`src/rtl/vga_timing_pkg.sv`:
```
// VGA 640x480@60 timing constants and the beam coordinate type.
// Shared by the raster generator and its axis counters.
package vga_timing_pkg;

  localparam int unsigned DEF_H_DISPLAY = 640;
  localparam int unsigned DEF_H_BACK    = 48;
  localparam int unsigned DEF_H_FRONT   = 16;
  localparam int unsigned DEF_H_SYNC    = 96;
  localparam int unsigned DEF_V_DISPLAY = 480;
  localparam int unsigned DEF_V_TOP     = 33;
  localparam int unsigned DEF_V_BOTTOM  = 10;
  localparam int unsigned DEF_V_SYNC    = 2;

  localparam int unsigned DEF_H_TOTAL =
    DEF_H_DISPLAY + DEF_H_FRONT + DEF_H_SYNC + DEF_H_BACK;
  localparam int unsigned DEF_V_TOTAL =
    DEF_V_DISPLAY + DEF_V_BOTTOM + DEF_V_SYNC + DEF_V_TOP;

  localparam int unsigned DEF_H_SYNC_START = DEF_H_DISPLAY + DEF_H_FRONT;
  localparam int unsigned DEF_H_SYNC_END   =
    DEF_H_SYNC_START + DEF_H_SYNC - 1;
  localparam int unsigned DEF_V_SYNC_START = DEF_V_DISPLAY + DEF_V_BOTTOM;
  localparam int unsigned DEF_V_SYNC_END   =
    DEF_V_SYNC_START + DEF_V_SYNC - 1;

  localparam int unsigned COORD_LIMIT = 1024;

  typedef logic [9:0] coord_t;

endpackage

```
`src/rtl/vga_axis_counter.sv`:
```
// Modulo-TOTAL beam axis counter with count enable.
// o_nxt is the value the counter takes on the next edge.
module vga_axis_counter
  import vga_timing_pkg::*;
#(
  parameter int unsigned TOTAL = DEF_H_TOTAL
) (
  input  logic   clk,
  input  logic   rst_n,
  input  logic   i_en,
  output coord_t o_cnt,
  output coord_t o_nxt,
  output logic   o_wrap
);

  localparam coord_t LAST = coord_t'(TOTAL - 1);

  coord_t r_cnt;
  coord_t w_nxt;
  logic   w_last;

  assign w_last = (r_cnt == LAST);

  // next count: hold when idle, wrap at the last position
  always_comb begin
    w_nxt = r_cnt;
    if (i_en) begin
      w_nxt = w_last ? '0 : r_cnt + coord_t'(1);
    end
  end

  // counter register, cleared by synchronous reset
  always_ff @(posedge clk) begin
    if (!rst_n) begin
      r_cnt <= '0;
    end else begin
      r_cnt <= w_nxt;
    end
  end

  assign o_cnt  = r_cnt;
  assign o_nxt  = w_nxt;
  assign o_wrap = i_en && w_last;

endmodule

```
`src/rtl/vga_hvsync_gen.sv`:
```
// VGA raster timing: beam position, syncs and display qualifier.
// Define HVSYNC_FRAME_PULSE_EN to add the frame_start output.
module vga_hvsync_gen
  import vga_timing_pkg::*;
#(
  parameter int unsigned H_DISPLAY = DEF_H_DISPLAY,
  parameter int unsigned H_BACK    = DEF_H_BACK,
  parameter int unsigned H_FRONT   = DEF_H_FRONT,
  parameter int unsigned H_SYNC    = DEF_H_SYNC,
  parameter int unsigned V_DISPLAY = DEF_V_DISPLAY,
  parameter int unsigned V_TOP     = DEF_V_TOP,
  parameter int unsigned V_BOTTOM  = DEF_V_BOTTOM,
  parameter int unsigned V_SYNC    = DEF_V_SYNC
) (
  input  logic       clk,
  input  logic       rst_n,
`ifdef HVSYNC_FRAME_PULSE_EN
  output logic       frame_start,
`endif
  output logic       hsync,
  output logic       vsync,
  output logic       display_on,
  output logic [9:0] hpos,
  output logic [9:0] vpos
);

  localparam int unsigned H_TOTAL =
    H_DISPLAY + H_FRONT + H_SYNC + H_BACK;
  localparam int unsigned V_TOTAL =
    V_DISPLAY + V_BOTTOM + V_SYNC + V_TOP;
  localparam int unsigned H_SYNC_START = H_DISPLAY + H_FRONT;
  localparam int unsigned H_SYNC_END   = H_SYNC_START + H_SYNC - 1;
  localparam int unsigned V_SYNC_START = V_DISPLAY + V_BOTTOM;
  localparam int unsigned V_SYNC_END   = V_SYNC_START + V_SYNC - 1;

  localparam coord_t HS_LO = coord_t'(H_SYNC_START);
  localparam coord_t HS_HI = coord_t'(H_SYNC_END);
  localparam coord_t VS_LO = coord_t'(V_SYNC_START);
  localparam coord_t VS_HI = coord_t'(V_SYNC_END);
  localparam coord_t H_VIS = coord_t'(H_DISPLAY);
  localparam coord_t V_VIS = coord_t'(V_DISPLAY);

  if (H_TOTAL > COORD_LIMIT || V_TOTAL > COORD_LIMIT) begin : g_bad_total
    $error("vga_hvsync_gen: H_TOTAL/V_TOTAL exceed 1024");
  end

  coord_t w_hcnt;
  coord_t w_hnxt;
  coord_t w_vcnt;
  coord_t w_vnxt;
  logic   w_hwrap;
  logic   w_vwrap;

  logic   r_hsync;
  logic   r_vsync;
  logic   r_de;

  vga_axis_counter #(
    .TOTAL (H_TOTAL)
  ) u_hcnt (
    .clk    (clk),
    .rst_n  (rst_n),
    .i_en   (1'b1),
    .o_cnt  (w_hcnt),
    .o_nxt  (w_hnxt),
    .o_wrap (w_hwrap)
  );

  vga_axis_counter #(
    .TOTAL (V_TOTAL)
  ) u_vcnt (
    .clk    (clk),
    .rst_n  (rst_n),
    .i_en   (w_hwrap),
    .o_cnt  (w_vcnt),
    .o_nxt  (w_vnxt),
    .o_wrap (w_vwrap)
  );

  // decode syncs/qualifier from next counts so they align with hpos/vpos
  always_ff @(posedge clk) begin
    if (!rst_n) begin
      r_hsync <= 1'b1;
      r_vsync <= 1'b1;
      r_de    <= 1'b1;
    end else begin
      r_hsync <= !(w_hnxt >= HS_LO && w_hnxt <= HS_HI);
      r_vsync <= !(w_vnxt >= VS_LO && w_vnxt <= VS_HI);
      r_de    <= (w_hnxt < H_VIS) && (w_vnxt < V_VIS);
    end
  end

`ifdef HVSYNC_FRAME_PULSE_EN
  logic r_fs;

  // next state is (0,0) on reset or when both axes wrap together
  always_ff @(posedge clk) begin
    if (!rst_n) begin
      r_fs <= 1'b1;
    end else begin
      r_fs <= w_vwrap;
    end
  end

  // held low while reset is applied, so the post-release pulse is clean
  assign frame_start = r_fs && rst_n;
`else
  logic w_unused;
  assign w_unused = w_vwrap;
`endif

  assign hsync      = r_hsync;
  assign vsync      = r_vsync;
  assign display_on = r_de;
  assign hpos       = w_hcnt;
  assign vpos       = w_vcnt;

endmodule

```
`config.mk`:
```
export PLATFORM = asap7
export DESIGN_NAME = vga_hvsync_gen
export DESIGN_NICKNAME = d
export VERILOG_FILES = /design/src/rtl/vga_timing_pkg.sv /design/src/rtl/vga_axis_counter.sv /design/src/rtl/vga_hvsync_gen.sv
export SDC_FILE = /design/constraint.sdc
export NUM_CORES = 1
export LEC_CHECK = 0
export ABC_AREA = 1
export BUFFER_PORTS_ARGS = -buffer_cell BUFx4_ASAP7_75t_R
export CORE_UTILIZATION = 50
export CORNER = WC
export CTS_CLUSTER_DIAMETER = 50
export DETAILED_ROUTE_END_ITERATION = 8
export HOLD_SLACK_MARGIN = 3.0
export PLACE_DENSITY_LB_ADDON = 0.15
export SLEW_MARGIN = 20
export SYNTH_ARGS = -nofsm -noshare
export SYNTH_HDL_FRONTEND = slang
export SYNTH_SLANG_ARGS = --single-unit
```
`constraint.sdc`:
```
# times in ps, capacitances in fF
create_clock -name clk -period 367 [get_ports clk]
set_input_delay 73.4 -clock clk [delete_from_list [all_inputs] [get_ports clk]]
set_output_delay 73.4 -clock clk [all_outputs]
set_load 2 [all_outputs]
```
==> summary.md, run 1 <==
At the end of the flow the core is filled with cells to 78.6%. Timing would allow up to 2.44 GHz. In the finished design, the share of the clock period the worst path needs comes to 112%.

Using the TritonRoute via totals, the vias-per-cell ratio works out to 5.53. The final worst setup slack was -42.7 ps. The count of pins on the block boundary was 25. Across the routed clock network, the largest skew measured is 9.86 ps. The cell with the largest stage delay on the worst path is DFFHQNx1_ASAP7_75t_R.

In this run, placement finished with an instance count of 312. TritonCTS built the clock tree. The signal on the critical path passes through NOR2x1 > NAND2x2 > INVx3 > NAND2x2 > NOR2x2 > INVx2 > OAI21x1 > NAND2x1 > NOR3x1 > NAND2x2. The filler-free cell count of the finished design was 336. During placement, the flow inserted port buffers numbering 24. The worst hold path begins at rst_n. The worst flop-to-flop path endpoint is vsync. The number of clock buffers added by TritonCTS is 3. The tool flagged a number of max-cap violations equal to 0. The logs give 2 for the number of search-and-repair iterations in the first detailed-routing pass and 792 um for the first-pass GRT wire length. Cells with a size suffix above 1 make up 54.9% of the layout. Dividing the detail-routed wire length by the instance count gives 1.47 um. The die covers 75.1 um^2. The number of antenna diodes in the final layout is 0. The tools report the part of the power in the clock network as 34.7%.

The tools report the number of global-route vias before repair as 1850. The clock passes through at most 2 buffers. The tools report the pin count of the biggest net entering global routing as 14. The run gives 0 as the final-report hold violation count.

The number of cells on the worst reg-to-reg path works out to 10. The die is 8.67 um tall. The cell taking the most area after synthesis was DFFHQNx1_ASAP7_75t_R. Setup slack on the worst reg-to-reg path comes out at -43 ps.

For the pin with the worst max-slew slack, the measured transition is 84.7 ps. Counting the fill cells in the layout gives 205. For this run, design rule violations remaining after detail routing come to 0. The delay of the slowest critical-path stage was 98 ps; the netlist area before placement was 22.2 um^2. The terminating pin of the worst hold path is u_hcnt.o_cnt[2].

In this run the horizontal extent of the chip is 8.67 um. The run gives 1857 as the overall via count from detail_route. The total power density per cell area is 2970 mW/mm^2. The tools report the standard-cell row count as 24. The checks that failed: setup timing. Summed over all layers, the global routing overflow is 0. Clock latency on the worst-skew pair, taken at its later pin, is 77 ps.

Summed over all cells, the static leakage comes to 564 nW. Average footprint of a synthesized cell: 0.119 um^2. The worst register-to-register path begins at u_hcnt.o_cnt[2].

The required time of the worst setup path is 420 ps. Synthesis produced a netlist with a net count of 189. In this run, synthesis produced a sequential element count of 23.

The post-CTS clock slew at the launch and capture registers of the worst setup and hold paths is 69 ps. The clock net in this run drives a total of 23 sinks. The last weighted congestion value of the routability-driven placer is 0.532, and the post-route cell area is 33.5 um^2. The logs give 291 for the number of nets in the layout and 5.9% for the combinational share of power. Registers are responsible for 59.4% of the overall power. The unique cell type count in the Yosys netlist came out at 26.

The worst hold path belongs to the class in -> reg. In this design, the critical path's most frequently occurring cell is NAND2x2_ASAP7_75t_R. The overall routed net length is 495 um. The logs give 1 for the maximum level of the CTS H-tree and 1090 uV for the worst ir drop on vdd.

The critical path class is reg -> reg. The flow ran to the end, but the final reports show violations. Counting every instance in the synthesized netlist gives 187. The core box area is 42.7 um^2.

The power consumption is 0.0000996 W, and the cell-internal power is 0.0000767 W. Measured against its own limit, the worst slew margin works out to 73.5%. The most used flip-flop cell after synthesis is DFFHQNx1_ASAP7_75t_R.

The max-slew violation total from the final report was 0. STA classifies the critical path endpoint as a flip-flop. The DRC marker count from the first detailed-route iteration was 8; the proportion of synthesized flip-flops having asynchronous set or reset was 0%. Setup repair after global routing could not meet its margin everywhere.

By area the synthesized netlist is led by DFFHQNx1_ASAP7_75t_R, NOR2x1_ASAP7_75t_R, NAND2x1_ASAP7_75t_R, INVx1_ASAP7_75t_R, AOI21x1_ASAP7_75t_R. The final period demand of the worst path is 410 ps, and the remaining antenna violation count after routing is 0. The arrival time of data at the critical path endpoint came out at 463 ps. The post-synthesis to final-layout area growth was 50.9%. The top-area cell type share of the netlist area was 30.2%; the switching share of total power was 22.5%.

The setup-violating endpoint count in the final report was 12; the total global routing track utilization was 8.08%. The initial core utilization is 52.0%. STA classifies the critical path startpoint as a flip-flop. The run gives 0.0000224 W as the switching power total. In this run the clock root is driven by a BUFx2_ASAP7_75t_R. Along the worst hold path, the cell count comes to 2. For this run, the register share of the synthesized area comes to 30.2%. In this run the worst path has a maximum fanout of 7. For the number of warnings issued by yosys, the log shows 1. Once placement finished, the instance area stood at 30.4 um^2. The tools report the detailed-placement wirelength estimate as 383 um.
==> critical path: cells and delay by family, from the launching register on <==
kind	cells	cell delay [ps]
buf+inv	2	40
flops	1	98
simple gates	7	224
compound gates	1	22
==> metrics by stage <==
| stage | TNS (ps) | setup slack [ps] | hold slack [ps] |
|---|---|---|---|
| 2_1_floorplan | -169 | -45.5 | 85.7 |
| 6_report | -272 | -42.7 | 38.8 |
| 4_1_cts | -205 | -40.4 | 39.5 |
| 3_3_place_gp | -97.1 | -25.5 | 122 |
| 5_1_grt | -455 | -57.7 | 35.5 |
| 3_5_place_dp | -165 | -31.8 | 127 |
==> synthesized netlist by cell type (6+ instances only) <==
| cell type | number |
|---|---|
| AND3x1_ASAP7_75t_R | 7 |
| AOI21x1_ASAP7_75t_R | 10 |
| NOR2x1_ASAP7_75t_R | 29 |
| INVx1_ASAP7_75t_R | 29 |
| NAND2x1_ASAP7_75t_R | 17 |
| OAI21x1_ASAP7_75t_R | 10 |
| AND2x2_ASAP7_75t_R | 11 |
| AO21x1_ASAP7_75t_R | 7 |
| NAND2x2_ASAP7_75t_R | 6 |
| DFFHQNx1_ASAP7_75t_R | 23 |
| NAND3x1_ASAP7_75t_R | 6 |
| XOR2x2_ASAP7_75t_R | 6 |
==> flip-flops by register name, summed over array words and instances, names as in the netlist <==
name,count
display_on,1
vsync,1
hsync,1
u_hcnt.o_cnt,10
u_vcnt.o_cnt,10
==> metal layers <==
metal | up-vias | global-route usage (%) | routed length (um) | part of all wire [%]
M1 | 780 | - | - | -
M2 | 976 | 17.9 | 179 | 36
M3 | 83 | 16.6 | 265 | 54
M4 | 18 | 2.11 | 37 | 7.5
M5 | 0 | 2.26 | 12 | 2.4
M6 | 0 | 0 | 0 | 0
M7 | - | 0 | 0 | 0
==> how the worst max path moves through the flow <==
stage,endpoint,startpoint,slack [ps]
after global placement,display_on,u_hcnt.o_cnt[6],-25
after detailed placement,vsync,u_hcnt.o_cnt[2],-32
after CTS,vsync,u_hcnt.o_cnt[2],-40
after floorplan,hsync,u_hcnt.o_cnt[0],-46
final,vsync,u_hcnt.o_cnt[2],-43
after global routing,vsync,u_hcnt.o_cnt[3],-58
==> cell families after synthesis <==
kind of cell           share of synthesized area, %
buffers and inverters                          8.53
XOR/XNOR                                       4.33
AO/OA/AOI/OAI                                  15.0
AND/OR/NAND/NOR                                41.9
flip-flops                                     30.2
==> area by class of cell <==
class                           count  area (um^2)  area share, %
Sequential cell                    23         6.71           20.0
Tap cell                           48         1.40           4.17
Clock buffer                        4        0.423           1.26
Timing Repair Buffer              102         9.05           27.0
Multi-Input combinational cell    126         14.3           42.5
Inverter                           33         1.69           5.04
==> placed cells by master (no fill, tap or decap), types with 2 or more instances in the layout <==
cell type,instances
OR3x1_ASAP7_75t_R,2
AOI21x1_ASAP7_75t_R,10
OAI21x1_ASAP7_75t_R,10
NAND2x1_ASAP7_75t_R,14
BUFx3_ASAP7_75t_R,25
BUFx4_ASAP7_75t_R,20
NOR2x2_ASAP7_75t_R,5
NOR3x1_ASAP7_75t_R,2
AND2x2_ASAP7_75t_R,10
NAND2x2_ASAP7_75t_R,9
AND4x1_ASAP7_75t_R,3
XOR2x2_ASAP7_75t_R,6
BUFx4f_ASAP7_75t_R,2
NAND3x1_ASAP7_75t_R,5
NOR2x1_ASAP7_75t_R,27
NOR3x2_ASAP7_75t_R,2
BUFx6f_ASAP7_75t_R,8
AO21x1_ASAP7_75t_R,6
INVx1_ASAP7_75t_R,20
INVx2_ASAP7_75t_R,10
DFFHQNx1_ASAP7_75t_R,23
INVx3_ASAP7_75t_R,2
AND3x1_ASAP7_75t_R,6
BUFx2_ASAP7_75t_R,50
==> power groups by stage <==
stage / Combinational (W) / Sequential [W] / Clock, W
final: 0.00000585 / 0.0000592 / 0.0000346
after global routing: 0.00000611 / 0.0000593 / 0.0000364
after CTS: 0.00000582 / 0.0000592 / 0.0000347
after detailed placement: 0.00000575 / 0.0000617 / 0
after global placement: 0.00000573 / 0.0000616 / 0
after floorplan: 0.00000322 / 0.0000618 / 0
==> what timing repair did <==
| item | 4_1_cts | 5_1_grt |
|---|---|---|
| hold buffers | 0 | 0 |
| setup buffers | 10 | 13 |
| endpoints found under the hold margin | 0 | 0 |
| gates resized for setup | 23 | 29 |
| endpoints found under the setup margin | 18 | 26 |
| pin swaps | 7 | 13 |
Power figures use the tool's default switching activity.
==> inputs of run 2 (changes only) <==
--- a/config.mk
+++ b/config.mk
@@ -6,5 +6,4 @@
 export NUM_CORES = 1
 export LEC_CHECK = 0
-export ABC_AREA = 1
 export BUFFER_PORTS_ARGS = -buffer_cell BUFx4_ASAP7_75t_R
 export CORE_UTILIZATION = 50
==> constraint.sdc (replaced) <==
# times in ps, capacitances in fF
create_clock -name clk -period 367 [get_ports clk]
set_input_delay 73.4 -clock clk [delete_from_list [all_inputs] [get_ports clk]]
set_output_delay 73.4 -clock clk [all_outputs]
set_load 5 [all_outputs]
==> summary.md, run 2 <==
On the critical path the largest part of the delay comes from simple AND/OR/NAND/NOR gates. The number of search-and-repair iterations in the first detailed-routing pass was 2. Summed over all cells, the static leakage comes to 427 nW.

Setup violations remaining at the end of the flow were counted as 16. Clock skew on the completed layout was measured at 6.12 ps. Type of element capturing the critical path: a flip-flop. The count of cells in the finished layout, fillers not included, comes to 259. The most frequent cell on the critical path is BUFx3_ASAP7_75t_R.

The number of register bits inferred by synthesis is 23, and the post-CTS clock slew at the launch and capture registers of the worst setup and hold paths is 60 ps. The logs give 1 for the number of warnings issued by yosys and 6.71 um^2 for the area occupied by registers. Of the cells placed in the final design, the portion with a size suffix greater than 1 is 50.2%.

The logs give 22 for the standard-cell row count and -728 ps for the final setup TNS. The detailed-placement wirelength estimate came out at 283 um. By area the synthesized netlist is led by DFFHQNx1_ASAP7_75t_R, INVx1_ASAP7_75t_R, AND3x1_ASAP7_75t_R, AND2x2_ASAP7_75t_R, OR3x1_ASAP7_75t_R.

The final reports fail on setup timing. The number of global-route vias before repair was 1500. The run finished, with violations left.

Together, buffers and inverters on the worst path number 2. The floorplan step set the die width to 8.12 um. The area of combinational cells with multiple inputs was 9.93 um^2.

Setup slack at placement: -68.5 ps. The type of element launching the critical path was a flip-flop. The floorplan step defined a core boundary enclosing 35.9 um^2. The run gives 52.1% as the initial core utilization. Clock root buffer: BUFx2_ASAP7_75t_R.

The run gives 0 as the final global-route overflow total. For this run, the leading register cell type out of synthesis is DFFHQNx1_ASAP7_75t_R. The share of synthesized area occupied by flip-flops and latches came out at 35.8%. The run gives -69.0 ps as the final worst setup slack.

Leaving out fill and tap cells, the most frequent cells in the layout are BUFx2_ASAP7_75t_R, DFFHQNx1_ASAP7_75t_R, INVx1_ASAP7_75t_R. The logs give 0 for the max-capacitance violation count and 10 for the DRC marker count from the first detailed-route iteration. Dividing the final minimum period by the clock period gives 119%. The first-pass GRT wire length is 617 um, and the post-synthesis to final-layout area growth is 36.8%.

Dividing total power by cell area gives a power density of 3610 mW/mm^2. Timing would allow up to 2.29 GHz. The type of the worst min-delay path is in -> reg. Die extent in y: 8.12 um. CTS saw 23 sinks. Cell with the largest stage delay on the worst path: DFFHQNx1_ASAP7_75t_R. After detailed routing, the average wire length per cell comes to 1.37 um.

The tools report the final core utilization as 71.3%. The layer carrying the most global-route usage is M2. The final period demand of the worst path was 436 ps; the layout filler cell count was 206. The tools report the required time of the worst setup path as 420 ps. For the pin with the worst max-slew slack, the measured transition is 64.0 ps. The tools report the arrival time of data at the critical path endpoint as 489 ps. The commonest cells after synthesis are INVx1_ASAP7_75t_R, DFFHQNx1_ASAP7_75t_R, AND3x1_ASAP7_75t_R. The run gives 2.12% as the M4 usage in global routing. After detailed routing, the M3 layer carries 175 um of wire. For this run, asynchronously set or reset flops after synthesis account for 0%.

The count of pins on the block boundary was 25. The signal on the critical path passes through OR5x1 > BUFx3 > OR4x1 > BUFx3 > AND4x1 > NAND2x1 > OA211x2. DFFHQNx1_ASAP7_75t_R takes more of the synthesized area than any other cell.

At the end of the flow, the number of nets in the layout was 218. The die covers 65.9 um^2. No sink is reached through more buffers than the 2 on the longest clock path. Dividing the detail-routed via count by the number of cells gives 5.72.

The run gives 1482 as the overall via count from detail_route. The unique cell type count in the Yosys netlist was 32; the count of port buffers added during placement was 24. TritonCTS built the clock tree.

The delay of the slowest critical-path stage is 92 ps. Overall routed net length: 354 um. For this run, design rule violations remaining after detail routing come to 0. Dividing the synthesized area by the synthesized cell count gives 0.125 um^2. The cell count after synthesis was 150. The clock latency of the later-clocked register in the worst-skew pair was 72 ps; the final-report hold violation count was 0.

The design draws 0.0000925 W. Measured against its own limit, the worst slew margin works out to 80.0%. IR analysis of the VDD net gives a maximum drop of 1320 uV.

The congestion estimate from routability-driven global placement came to 0.524. In this run the worst path has a maximum fanout of 4. The share of synthesized area in the top cell type comes to 35.8%.

In the final routing, the length of wire on M2 measures 138 um. Hold repair after CTS inserted 0 buffers. The logs give 0 for the max-slew violation total from the final report and 1 for the maximum level of the CTS H-tree. The critical path in this run is classified as reg -> reg. Entering global routing, the biggest net connects 13 pins. The commonest non-fill, non-tap cell in the layout was BUFx2_ASAP7_75t_R.

Synthesis produced a netlist with a net count of 152. The most numerous cell in the Yosys netlist was INVx1_ASAP7_75t_R. The run gives 7.04% as the total global routing track utilization. Summed over all nets, wire length on M4 after detailed routing comes to 29 um. Setup repair after global routing could not meet its margin everywhere. The global-route track usage on M2 was 15.2%. The tools report the post-placement cell count as 246. Clock tree synthesis inserted a total of 3 buffers.

The number of antenna diodes in the final layout is 0. The cell area that synthesis handed to floorplanning was 18.7 um^2. For this run, global-route usage on M3 was measured as 14.6%. The detail route stage leaves a number of antenna-violating nets equal to 0.
==> run 2: timing repair <==
| item | CTS | global route |
|---|---|---|
| pin swaps | 10 | 8 |
| setup endpoints to repair | 18 | 21 |
| gates resized for setup | 13 | 13 |
| setup buffers | 8 | 4 |
==> run 2: kinds of logic (layout without fill, tap and decap cells) <==
logic type             after synthesis  in the layout  share of synthesized area [%]
buffers and inverters               34             99                           11.4
AO/OA/AOI/OAI                       16             16                           10.1
AND/OR/NAND/NOR                     71             71                           37.4
XOR/XNOR                             6              6                           5.22
flip-flops                          23             23                           35.8
==> run 2: worst register-to-register path, stage delays in order, from the launching register on <==
cell and delay (ps):
DFFHQNx1_ASAP7_75t_R 92, OR5x1_ASAP7_75t_R 89, BUFx3_ASAP7_75t_R 39, OR4x1_ASAP7_75t_R 65, BUFx3_ASAP7_75t_R 40, AND4x1_ASAP7_75t_R 30, NAND2x1_ASAP7_75t_R 20, OA211x2_ASAP7_75t_R 42
==> run 2: layer usage <==
metal | part of all wire (%) | vias to the layer above
M1 | - | 626
M2 | 39 | 762
M3 | 49 | 78
M4 | 8.2 | 16
M5 | 2.8 | 0
M6 | 0 | 0
M7 | 0 | -
==> run 2: report_power, final <==
part	total (W)	switching, W	internal (W)	leakage (nW)
Clock	0.0000261	0.0000174	0.00000867	3.77
Combinational	0.00000726	0.00000378	0.00000313	362
Sequential	0.0000591	0.000000313	0.0000588	60.9
==> run 2: final cells by class <==
| type | count | share of cell area [%] |
|---|---|---|
| Clock buffer | 4 | 1.14 |
| Inverter | 25 | 4.44 |
| Sequential cell | 23 | 26.2 |
| Tap cell | 44 | 5.01 |
| Timing Repair Buffer | 70 | 24.5 |
| Multi-Input combinational cell | 93 | 38.8 |
==> run 2: path summary, 6_finish.rpt <==
| path | from | end | slack, ps | cells past startpoint |
|---|---|---|---|---|
| worst max-delay path | u_hcnt.o_cnt[0] | display_on | -69 | 7 |
| worst min-delay path | rst_n | u_vcnt.o_cnt[6] | 39 | 2 |
| worst max register to register | u_hcnt.o_cnt[0] | display_on | -69 | 7 |
| worst min register to register | u_hcnt.o_cnt[3] | u_hcnt.o_cnt[3] | 125 | 3 |
==> run 2: through the flow <==
stage,area (um^2),hold WS [ps]
3_3_place_gp,24.1,123
3_5_place_dp,24.1,127
4_1_cts,25.2,38.9
5_1_grt,25.6,35.4
2_1_floorplan,18.7,103
6_report,25.6,39.1
